`src/rtl/cpu_ctrl_pkg.sv`:
```
// rtl/cpu_ctrl_pkg.sv - shared constants and state encoding for the port arbiter
package cpu_ctrl_pkg;

  localparam int N_REQ = 4;
  localparam int SEL_W = 2;

  typedef enum logic {
    ARB_IDLE  = 1'b0,
    ARB_GRANT = 1'b1
  } arb_state_t;

endpackage

```
`src/rtl/rr_pick.sv`:
```
// rtl/rr_pick.sv - combinational round-robin pick with optional single-index exclusion
module rr_pick
  import cpu_ctrl_pkg::*;
(
  input  logic [N_REQ-1:0] req,
  input  logic [SEL_W-1:0] ptr,
  input  logic             excl_en,
  input  logic [SEL_W-1:0] excl_idx,
  output logic             found,
  output logic [SEL_W-1:0] idx
);

  // Scan from ptr upward (mod 4); the first eligible set bit wins.
  always_comb begin
    found = 1'b0;
    idx   = ptr;
    for (int k = 0; k < N_REQ; k++) begin
      if (!found && req[ptr + SEL_W'(k)] &&
          !(excl_en && ((ptr + SEL_W'(k)) == excl_idx))) begin
        found = 1'b1;
        idx   = ptr + SEL_W'(k);
      end
    end
  end

endmodule

```
`src/rtl/rf_port_arbiter.sv`:
```
// rtl/rf_port_arbiter.sv - round-robin arbiter for the shared register-file write-address port
module rf_port_arbiter
  import cpu_ctrl_pkg::*;
#(
  parameter int W        = 3,
  parameter int MAX_HOLD = 4
) (
  input  logic             clk,
  input  logic             rst,
  input  logic [N_REQ-1:0] req,
  input  logic [W-1:0]     addr0,
  input  logic [W-1:0]     addr1,
  input  logic [W-1:0]     addr2,
  input  logic [W-1:0]     addr3,
  output logic [N_REQ-1:0] gnt,
  output logic [SEL_W-1:0] sel,
  output logic             valid,
  output logic [W-1:0]     addr_o
);

  localparam logic [3:0] MAX_HOLD_C = 4'(MAX_HOLD);

  arb_state_t       state, state_n;
  logic [SEL_W-1:0] owner, owner_n;
  logic [SEL_W-1:0] ptr, ptr_n;
  logic [3:0]       hold_cnt, hold_n;

  logic             excl_en;
  logic             found;
  logic [SEL_W-1:0] idx;
  logic             owner_req;
  logic             timeout;

  assign owner_req = req[owner];
  assign timeout   = (hold_cnt >= MAX_HOLD_C);
  // Only a timed-out owner that still wants the port is kept out of the scan.
  assign excl_en   = (state == ARB_GRANT) && owner_req && timeout;

  rr_pick u_pick (
    .req      (req),
    .ptr      (ptr),
    .excl_en  (excl_en),
    .excl_idx (owner),
    .found    (found),
    .idx      (idx)
  );

  // Next-state, ownership, pointer and tenure counter.
  always_comb begin
    state_n = state;
    owner_n = owner;
    ptr_n   = ptr;
    hold_n  = hold_cnt;
    case (state)
      ARB_IDLE: begin
        if (found) begin
          state_n = ARB_GRANT;
          owner_n = idx;
          ptr_n   = idx + SEL_W'(1);
          hold_n  = 4'd1;
        end
      end
      ARB_GRANT: begin
        if (owner_req && !timeout) begin
          hold_n = hold_cnt + 4'd1;
        end else if (owner_req) begin
          // Timeout: rotate if anyone else waits, otherwise restart the tenure.
          hold_n = 4'd1;
          if (found) begin
            owner_n = idx;
            ptr_n   = idx + SEL_W'(1);
          end
        end else if (found) begin
          owner_n = idx;
          ptr_n   = idx + SEL_W'(1);
          hold_n  = 4'd1;
        end else begin
          state_n = ARB_IDLE;
        end
      end
      default: state_n = ARB_IDLE;
    endcase
  end

  // State and registered outputs; sel keeps its last value while idle.
  always_ff @(posedge clk) begin
    if (rst) begin
      state    <= ARB_IDLE;
      owner    <= '0;
      ptr      <= '0;
      hold_cnt <= '0;
      gnt      <= '0;
      sel      <= '0;
      valid    <= 1'b0;
    end else begin
      state    <= state_n;
      owner    <= owner_n;
      ptr      <= ptr_n;
      hold_cnt <= hold_n;
      valid    <= (state_n == ARB_GRANT);
      if (state_n == ARB_GRANT) begin
        gnt <= N_REQ'(1) << owner_n;
        sel <= owner_n;
      end else begin
        gnt <= '0;
      end
    end
  end

  // Drive the selected requester's address onto the shared port.
  always_comb begin
    case (sel)
      2'd0:    addr_o = addr0;
      2'd1:    addr_o = addr1;
      2'd2:    addr_o = addr2;
      default: addr_o = addr3;
    endcase
  end

endmodule

```
`config.mk`:
```
export PLATFORM = ihp-sg13g2
export DESIGN_NAME = rf_port_arbiter
export DESIGN_NICKNAME = d
export VERILOG_FILES = /design/src/rtl/cpu_ctrl_pkg.sv /design/src/rtl/rr_pick.sv /design/src/rtl/rf_port_arbiter.sv
export SDC_FILE = /design/constraint.sdc
export NUM_CORES = 1
export LEC_CHECK = 0
export BUFFER_PORTS_ARGS = -buffer_cell sg13g2_buf_4
export CAP_MARGIN = 20
export CORE_AREA = 20 20 83 86
export DETAILED_ROUTE_END_ITERATION = 16
export DIE_AREA = 0 0 103 106
export GPL_ROUTABILITY_DRIVEN = 0
export PLACE_DENSITY = 0.78
export SYNTH_ARGS = -nofsm -noshare
export SYNTH_HDL_FRONTEND = slang
export SYNTH_SLANG_ARGS = --single-unit
export TNS_END_PERCENT = 1
```
`constraint.sdc`:
```
create_clock -name clk -period 1.9 [get_ports clk]
set_input_delay 0.285 -clock clk [delete_from_list [all_inputs] [get_ports clk]]
set_output_delay 0.285 -clock clk [all_outputs]
set_load 0.02 [all_outputs]
```
# Yosys cells after proc, flatten, opt, wreduce, memory -nomap -nowiden
# Cells that the tools add are included.
dict set report op_classes {
  n_addsub 5
  n_lt_le_gt_ge 6
  eq_ne 7
  shifts 1
  muxes 32
  n_bitwise 2
  n_reduce_logical 24
}
# operator count
set ops {}
lappend ops {{2-bit by 3-bit < comparator with 1-bit output (second input constant)} 5}
lappend ops {{1-bit logical AND} 14}
lappend ops {{2-bit two-way mux} 7}
lappend ops {{1-bit two-way mux} 12}
lappend ops {{4-bit two-way mux} 3}
lappend ops {{1-bit binary-select mux with 2-bit select} 5}
lappend ops {{3-bit one-hot mux with 3 select lines} 1}
lappend ops {{2-bit == test} 4}
lappend ops {{1-bit zero test} 8}
lappend ops {{2-bit one-hot mux with 2 select lines} 2}
lappend ops {{4-bit one-hot mux with 2 select lines} 1}
lappend ops {{2-bit by 1-bit adder with 2-bit output (second input constant)} 2}
lappend ops {{2-bit adder (second input constant)} 2}
lappend ops {{4-bit by 1-bit adder with 4-bit output (second input constant)} 1}
lappend ops {{4-bit by 3-bit >= comparator with 1-bit output (second input constant)} 1}
lappend ops {{1-bit by 2-bit << shifter with 4-bit output (first input constant)} 1}
lappend ops {{2-bit by 1-bit == test with 1-bit output (second input constant)} 1}
lappend ops {{2-bit == test (second input constant)} 1}
lappend ops {{2-bit zero test} 1}
lappend ops {{2-bit inequality test (second input constant)} 1}
lappend ops {{1-bit NOT} 2}
lappend ops {{1-bit one-hot mux with 2 select lines} 1}
lappend ops {{2-bit OR reduction} 1}
dict set report word_totals {
  ff_bits 15
  input_bits 18
  wordCells 83
}

# Longest topological paths before layout
# Gate-level depths: netlist of run 1.
dict set report logic_depth {
  depth_word 26
  ltp_mapped 9
}

# Modules after synthesis
# From an unflattened synthesis of run 1, not the netlist that was laid out.
dict set report hier_totals {
  cells_unflattened 123
  hier_area_um2 1924.8
}
# mod n_inst cells_per_inst area_each_um2 seq_area_each_um2
set modules_own_cells {}
lappend modules_own_cells {rf_port_arbiter 1 73 1378.8 734.8}
lappend modules_own_cells {rr_pick 1 50 546.0 0.0}

# Worst setup path after synthesis of run 1
# OpenSTA, ideal clock, no wires.
dict set report synth_path {
  path_kind {flip-flop to flip-flop}
  from {register owner[1]}
  to {register sel[0]}
  setup_ps 138
  t_arrival_ps 1374
  t_required_ps 1762
  path_slack_ps 388
  stages_incl_launch_ff 10
  path_buffers 2
  synth_period_minus_slack_ps 1512
  cell_sequence {dfrbpq_1 -> buf_8 -> mux2_1 -> a22oi_1 -> or4_1 -> a22oi_1 -> a21o_2 -> buf_8 -> a21oi_2 -> a221oi_1}
}
dict set report synth_between {
  elab_chain_len 24
}
# item line
set synth_lines {}
lappend synth_lines {{start: declaration} rf_port_arbiter.sv:24} ;# logic [SEL_W-1:0] owner, owner_n;
lappend synth_lines {{start signal: assignment} rf_port_arbiter.sv:97} ;# owner <= owner_n;
lappend synth_lines {{1-bit binary-select mux with 2-bit select} rf_port_arbiter.sv:34} ;# assign owner_req = req[owner];
lappend synth_lines {{1-bit two-way mux (not written as such)} rf_port_arbiter.sv:34}
lappend synth_lines {{1-bit logical AND (2 in series)} rf_port_arbiter.sv:37} ;# assign excl_en = (state == ARB_GRANT) && owner_req && timeout;
lappend synth_lines {{1-bit logical AND} rr_pick.sv:19} ;# !(excl_en && ((ptr + SEL_W'(k)) == excl_idx))) begin
lappend synth_lines {{1-bit zero test} rr_pick.sv:19}
lappend synth_lines {{1-bit logical AND} rr_pick.sv:18} ;# if (!found && req[ptr + SEL_W'(k)] &&
lappend synth_lines {{1-bit two-way mux} rr_pick.sv:18}
lappend synth_lines {{1-bit zero test} rr_pick.sv:18}
lappend synth_lines {{[6 not listed]} -}
lappend synth_lines {{1-bit two-way mux} rr_pick.sv:18}
lappend synth_lines {{1-bit zero test} rr_pick.sv:18}
lappend synth_lines {{1-bit logical AND (2 in series)} rr_pick.sv:18}
lappend synth_lines {{1-bit two-way mux} rr_pick.sv:18}
lappend synth_lines {{1-bit two-way mux} {rf_port_arbiter.sv:56, rf_port_arbiter.sv:73}}
lappend synth_lines {{1-bit two-way mux} rf_port_arbiter.sv:66} ;# end else if (owner_req) begin
lappend synth_lines {{1-bit two-way mux} rf_port_arbiter.sv:64} ;# if (owner_req && !timeout) begin
lappend synth_lines {{1-bit one-hot mux with 2 select lines} rf_port_arbiter.sv:54} ;# case (state)
lappend synth_lines {{end signal: assignment} rf_port_arbiter.sv:103} ;# sel <= owner_n;
lappend synth_lines {{end: declaration} rf_port_arbiter.sv:16} ;# output logic [SEL_W-1:0] sel,
# Parallel ways exist; a longest one is shown, timed or not. The select of a mux whose other input is x is not followed.
# A chain may end at the register's enable or synchronous reset.

# Worst setup path after layout of run 1
dict set report layout_path {
  from {register owner[1]}
  to {register gnt[3]}
}
dict set report layout_between {
  elab_chain_len 26
}
# item line
set layout_lines {}
lappend layout_lines {{1-bit binary-select mux with 2-bit select} rf_port_arbiter.sv:34}
lappend layout_lines {{1-bit two-way mux (not written as such)} rf_port_arbiter.sv:34}
lappend layout_lines {{1-bit logical AND (2 in series)} rf_port_arbiter.sv:37}
lappend layout_lines {{1-bit logical AND} rr_pick.sv:19}
lappend layout_lines {{1-bit zero test} rr_pick.sv:19}
lappend layout_lines {{1-bit logical AND} rr_pick.sv:18}
lappend layout_lines {{1-bit two-way mux} rr_pick.sv:18}
lappend layout_lines {{1-bit zero test} rr_pick.sv:18}
lappend layout_lines {{[8 not listed]} -}
lappend layout_lines {{1-bit logical AND (2 in series)} rr_pick.sv:18}
lappend layout_lines {{1-bit two-way mux} rr_pick.sv:18}
lappend layout_lines {{1-bit two-way mux} {rf_port_arbiter.sv:56, rf_port_arbiter.sv:73}}
lappend layout_lines {{1-bit two-way mux} rf_port_arbiter.sv:66}
lappend layout_lines {{1-bit two-way mux} rf_port_arbiter.sv:64}
lappend layout_lines {{1-bit one-hot mux with 2 select lines} rf_port_arbiter.sv:54}
lappend layout_lines {{1-bit NOT (no line)} -}
lappend layout_lines {{2-bit OR reduction (no line)} -}
lappend layout_lines {{end signal: assignment} rf_port_arbiter.sv:102} ;# gnt <= N_REQ'(1) << owner_n;
lappend layout_lines {{end: declaration} rf_port_arbiter.sv:15} ;# output logic [N_REQ-1:0] gnt,
# Parallel ways exist; a longest one is shown, timed or not. The select of a mux whose other input is x is not followed.

==> results of run 1 <==
-- timing repair --
action,in CTS,in global routing
resized for setup,0,1
setup endpoints to repair,0,7
setup buffers,0,4
-- flip-flops by register name, summed over array words and instances (netlist names) --
signal    cells
gnt           4
hold_cnt      4
owner         2
ptr           2
sel           2
state         1
-- per-stage QoR --
step / hold WS (ns) / utilization, % / area (µm²)
floorplan: 0.2829 / - / 2156
global placement: 0.2973 / 65.38 / 2468
detailed placement: 0.3010 / 65.38 / 2468
CTS: 0.2577 / 66.73 / 2518
global route: 0.2435 / 67.60 / 2551
finish: 0.2711 / 67.60 / 2551
-- final timing paths --
kind | startpoint | end | cells after the start
worst max register to register | owner[1]$_SDFF_PP0_ | gnt[3]$_SDFF_PP0_ | 8
worst min register to register | hold_cnt[2]$_SDFF_PP0_ | hold_cnt[2]$_SDFF_PP0_ | 2
worst min-delay path | rst | owner[0]$_SDFF_PP0_ | 2
worst max-delay path | owner[1]$_SDFF_PP0_ | gnt[3]$_SDFF_PP0_ | 8
-- metal layers --
metal	up-vias	GRT usage (%)	share of wire, %
Metal2	465	16.51	60
Metal5	-	0	0.29
Metal4	2	0.1839	4.0
Metal1	554	-	-
Metal3	37	6.945	35
-- cells in the final DEF (no fill, tap or decap) --
cell,count
buf_4,27
tiehi,15
dfrbpq_1,14
mux2_1,11
o21ai_1,11
and2_1,8
a21oi_1,8
buf_1,8
nor2_1,7
inv_1,7
nand3_1,6
buf_2,6
a22oi_1,5
nand4_1,5
xnor2_1,4
mux4_1,3
nor2b_1,3
or2_1,3
a221oi_1,3
nand2_1,3
nand2b_1,3
nand3b_1,2
xor2_1,2
a21o_1,2
a21oi_2,2
or3_1,2
or4_1,1
and3_2,1
a21o_2,1
nor3_1,1
dfrbpq_2,1
-- power groups by stage --
stage,Clock (mW),Combinational [mW],Sequential [mW]
detailed placement,0,0.671,0.601
finish,0.128,0.700,0.596
global route,0.147,0.763,0.602
global placement,0,0.661,0.598
floorplan,0,0.548,0.596
CTS,0.134,0.676,0.595
-- kinds of logic (layout without fill, tap and decap cells) --
family / Yosys count / count (layout) / share of synthesized area, %
and+or+nand+nor: 45 / 45 / 20.58
other: 1 / 15 / 0.3534
xor gates and xnor gates: 6 / 6 / 4.241
buffers and inverters: 13 / 48 / 7.244
muxes: 14 / 14 / 15.28
AOI/OAI and AO/OA: 32 / 32 / 16.51
DFF: 15 / 15 / 35.78
-- final cells by class --
type	count	area (µm²)
Sequential cell	15	736.6
Fill cell	194	1223
Inverter	6	32.66
Tie cell	15	108.9
Multi-Input combinational cell	97	1163
Timing Repair Buffer	36	459.0
Clock inverter	1	5.443
Clock buffer	5	45.36
==> out/metrics.cfg, run 1 <==
[outcome]
status=complete, no violations

[worst_setup_path]
arrival_ns=1.81
startpoint_type=flip-flop
slowest_delay_ns=0.30
r2r_slack_ns=0.14
slowest_stage=or4_1
crit_chain=mux2_1 -> a22oi_1 -> or4_1 -> a22oi_1 -> a21o_2 -> buf_1 -> nand4_1 -> o21ai_1
cp.required_ns=1.94
crit_buf_inv=1
cp-end-kind=flip-flop
crit_top_cell=a22oi_1
crit_family=compound AO/OA/AOI/OAI gates
crit_fanout=8
path_class=flip-flop to flip-flop

[pwr]
cell_internal_pwr_mw=0.9274
combPwrFrac_pct=49.2
p_sw_mw=0.4959
leakagePower_nw=89.64
ir_drop_mv=5.642
finalPower_mw=1.423
power_density_nw_per_um2=557.9
swShare_pct=34.84
seqPwrFrac_pct=41.8
p_clk_share_pct=9.0

[yosys]
yosysSeqAreaShare_pct=35.78
ys_ff_latch=15
synth_cell_types=31
synthFlopType=dfrbpq_1
syn_avg_cell_area_um2=16.30
ys_warn_count=1
synth_top_area_share_pct=35.78
syn_area_um2=2054
netlist_instances=126
synthTopCellsByCount=dfrbpq_1 (15), mux2_1 (11), o21ai_1 (11)
yosys-top-cells-area=dfrbpq_1 (36%), mux2_1 (9.7%), mux4_1 (5.6%), o21ai_1 (4.9%), a21oi_1 (3.5%)
yosysTopAreaCell=dfrbpq_1
yosysMostFrequentCell=dfrbpq_1

[placed_design]
dp_slack_ns=0.09306
port-buffer-count=27
place_inst=165
dp_hpwl_um=3367

[detailed_routing]
wire_per_inst_um=23.69
ant_nets=0
vias=1058
dr_wl_metal4_um=166
via_per_inst=6.046
initialDrtViolationCount=64
routed_wl_um=4146
metal2_length_um=2497
wl_metal3_um=1469
drt-pass1-iter-count=4
drc_errors=0

[die]
rows=16
boundaryPins=28
initial_core_util_pct=54.42
core_area_um2=3774
dieArea_um2=10920
die_h_um=106
die_x_um=103
nWellTaps=0

[clock_network]
cts.sinks=15
clock_latency_ns=0.19
numCtsBuffers=5
hold_buffers=0
cts_tree=built
clock-root-buffer=buf_2
clockBufferDepth=2
htreeDepth=2
cts.clk_slew.worst_paths_ns=0.06

[finish]
drive_gt1_share_pct=21.71
synthToLayoutAreaGrowth_pct=24.21
n_antenna_cell=0
num-nets-final=194
fin_cells=175

[sta]
drv_fanout=0
fin_crit_ns=1.765
maxSlewViolCount=0
slew_headroom_pct=89.18
tns_ns=0
setup_violations=0
finalWorstSetupSlack_ns=0.1354
post-route-period-util_pct=92.87
max_freq_ghz=0.5667
finClkSkew_ns=0.01172
worstMarginPinSlew_ns=0.2712
hold_violations=0

[global_route]
grt_pass1_wl_um=6501
grt_max_degree=9
grt_pass1_vias=998
grt.total_usage_pct=5.529
gr-total-overflow=0
antenna_found_initial=0

[flow_run]
drv_cap=0

[hold_path]
min_path_type=input pin to flip-flop

Power figures use the tool's default switching activity.
==> run 2: changes to the inputs <==
--- a/config.mk
+++ b/config.mk
@@ -5,13 +5,14 @@
 export SDC_FILE = /design/constraint.sdc
 export NUM_CORES = 1
 export LEC_CHECK = 0
-export BUFFER_PORTS_ARGS = -buffer_cell sg13g2_buf_4
 export CAP_MARGIN = 20
 export CORE_AREA = 20 20 83 86
 export DETAILED_ROUTE_END_ITERATION = 16
 export DIE_AREA = 0 0 103 106
+export DONT_BUFFER_PORTS = 1
 export GPL_ROUTABILITY_DRIVEN = 0
-export PLACE_DENSITY = 0.78
+export GPL_TIMING_DRIVEN = 0
+export PLACE_DENSITY = 0.69
 export SYNTH_ARGS = -nofsm -noshare
 export SYNTH_HDL_FRONTEND = slang
 export SYNTH_SLANG_ARGS = --single-unit
==> run 2 against run 1 <==
  * Sequential share of layout area increased by 2.3 points
  * Power increased by 3.2%
  * Register-to-register slack got worse by 0.04 ns
  * Sequential power about the same
  * Largest power group unchanged
==> out/metrics.cfg, run 2 (synthesis gave the netlist of run 1 again) <==
[finish]
fin_cells=164  ; was 175
num-nets-final=183  ; was 194
n_antenna_cell=0  ; unchanged
drive_gt1_share_pct=13.41  ; was 21.71%
final_util_pct=62.40  ; was 67.60%
reg.largest.list=gnt x4, hold_cnt x4  ; unchanged
mostFrequentLayoutCells=dfrbpq_1 (15), tiehi (15), buf_2 (12), buf_1 (12)  ; was buf_4 (27), tiehi (15), dfrbpq_1 (14)
synthToLayoutAreaGrowth_pct=14.66  ; was 24.21%

[clock_network]
cts.clk_slew.worst_paths_ns=0.05  ; was 0.06 ns
cts_tree=built  ; unchanged
htreeDepth=2  ; unchanged
clockBufferDepth=2  ; unchanged
hold_buffers=0  ; unchanged
numCtsBuffers=5  ; unchanged
cts.sinks=15  ; unchanged
clock-root-buffer=buf_2  ; unchanged
clock_latency_ns=0.18  ; was 0.19 ns

[worst_setup_path]
startpoint_type=flip-flop  ; unchanged
path_class=flip-flop to flip-flop  ; unchanged
crit_top_cell=buf_2  ; was a22oi_1
cp-end-kind=flip-flop  ; unchanged
slowest_stage=dfrbpq_1  ; was or4_1
crit_fanout=8  ; unchanged
cp.required_ns=1.94  ; about the same
crit_chain=buf_4 -> buf_2 -> xnor2_1 -> nand3b_1 -> o21ai_1 -> buf_1 -> and2_1 -> a21o_2 -> buf_8 -> buf_2 -> a21oi_2 -> a221oi_1  ; was mux2_1 -> a22oi_1 -> or4_1 -> a22oi_1 -> a21o_2 -> buf_1 -> nand4_1 -> o21ai_1
slowest_delay_ns=0.21  ; was 0.30 ns
arrival_ns=1.84  ; was 1.81 ns

[pwr]
p_sw_mw=0.5017  ; was 0.4959 mW
ir_drop_mv=5.294  ; was 5.642 mV
power_density_nw_per_um2=623.6  ; was 557.9 nW/µm²
p_clk_share_pct=8.3  ; was 9.0%
combPwrFrac_pct=51.0  ; was 49.2%
seqPwrFrac_pct=40.7  ; was 41.8%
swShare_pct=34.16  ; was 34.84%
leakagePower_nw=99.00  ; was 89.64 nW
cell_internal_pwr_mw=0.9668  ; was 0.9274 mW

[sta]
slew_headroom_pct=91.06  ; was 89.18%
post-route-period-util_pct=95.07  ; was 92.87%
max_freq_ghz=0.5536  ; was 0.5667 GHz
maxSlewViolCount=0  ; unchanged
drv_fanout=0  ; unchanged
holdWs_ns=0.1822  ; was 0.2711 ns
fin_crit_ns=1.806  ; was 1.765 ns
setup_violations=0  ; unchanged
hold_violations=0  ; unchanged
worstMarginPinSlew_ns=0.2241  ; was 0.2712 ns
finalWorstSetupSlack_ns=0.09358  ; was 0.1354 ns
finClkSkew_ns=0.003746  ; was 0.01172 ns

[placed_design]
dp_hpwl_um=3009  ; was 3367 µm
place_inst=145  ; was 165
port-buffer-count=0  ; was 27
dp_slack_ns=-0.1353  ; was 0.09306 ns

[global_route]
grt_pass1_vias=1012  ; was 998
grt_pass1_wl_um=6235  ; was 6501 µm
gr-total-overflow=0  ; unchanged
use_metal4_pct=0.1839  ; unchanged
top_usage_layer=Metal2  ; unchanged
grt_use_metal3_pct=7.472  ; was 6.945%
metal2_usage_pct=14.80  ; was 16.51%
grt.total_usage_pct=5.327  ; was 5.529%
antenna_found_initial=0  ; unchanged
grt_max_degree=9  ; unchanged

[detailed_routing]
drt-pass1-iter-count=4  ; unchanged
initialDrtViolationCount=94  ; was 64
ant_nets=0  ; unchanged
routed_wl_um=3961  ; was 4146 µm
via_per_inst=6.104  ; was 6.046
vias=1001  ; was 1058
drc_errors=0  ; unchanged
wire_per_inst_um=24.15  ; was 23.69 µm

[die]
dieArea_um2=10920  ; unchanged
die_h_um=106  ; unchanged
initial_core_util_pct=54.42  ; unchanged
die_x_um=103  ; unchanged
rows=16  ; unchanged
nWellTaps=0  ; unchanged
core_area_um2=3774  ; unchanged
boundaryPins=28  ; unchanged

[hold_path]
min_path_type=input pin to flip-flop  ; unchanged

[outcome]
status=complete, no violations  ; unchanged

[flow_run]
drv_cap=0  ; unchanged

[run 2: power by group through the flow]
stage / combinational (mW) / sequential, mW / clock [mW]
after floorplan: 0.548 / 0.596 / 0
after global placement: 0.635 / 0.604 / 0
after detailed placement: 0.659 / 0.608 / 0
after CTS: 0.692 / 0.602 / 0.126
after global routing: 0.816 / 0.606 / 0.139
final: 0.748 / 0.598 / 0.122
[run 2: per-stage QoR]
| stage | setup TNS, ns | total power [mW] | instance area (µm²) |
|---|---|---|---|
| after floorplan | 0 | 1.144 | 2156 |
| after global placement | 0 | 1.240 | 2156 |
| after detailed placement | -0.6560 | 1.267 | 2192 |
| after CTS | 0 | 1.420 | 2295 |
| after global routing | -0.03792 | 1.561 | 2355 |
| final | 0 | 1.469 | 2355 |
[run 2: cell type report]
| cell class | count | area [µm²] |
|---|---|---|
| inverter | 6 | 32.66 |
| clock inverter | 1 | 5.443 |
| multi-input combinational | 97 | 1163 |
| tie | 15 | 108.9 |
| fill | 206 | 1419 |
| sequential | 15 | 734.8 |
| timing repair buffer | 18 | 148.8 |
| buffer | 7 | 116.1 |
| clock buffer | 5 | 45.36 |
[run 2: critical path, delay by kind of cell, from the launching register on]
family / cells / cell delay (ns)
DFF: 1 / 0.21
AOI/OAI and AO/OA: 4 / 0.50
xor gates and xnor gates: 1 / 0.17
buffers and inverters: 5 / 0.55
and+or+nand+nor: 2 / 0.24
[run 2: timing repair]
| item | 4_1_cts | 5_1_grt |
|---|---|---|
| gates resized for setup | 3 | 2 |
| setup buffers | 6 | 7 |
| pin swaps | 5 | 6 |
| endpoints found under the hold margin | 0 | 0 |
| setup endpoints to repair | 8 | 10 |
[run 2: metal layers]
layer	share of wire, %	vias up	wire (µm)
Metal5	0	-	0
Metal4	4.6	0	181
Metal3	39	37	1536
Metal2	57	433	2243
Metal1	-	531	-
[run 2: worst paths after layout]
check	depth (start not counted)	end	slack, ns	start
worst min-delay path	1	state$_SDFF_PP0_	0.18	rst
worst max register to register	12	sel[0]$_SDFFE_PP0P_	0.09	ptr[0]$_SDFFE_PP0P_
worst min register to register	2	hold_cnt[2]$_SDFF_PP0_	0.32	hold_cnt[2]$_SDFF_PP0_
worst max-delay path	12	sel[0]$_SDFFE_PP0P_	0.09	ptr[0]$_SDFFE_PP0P_
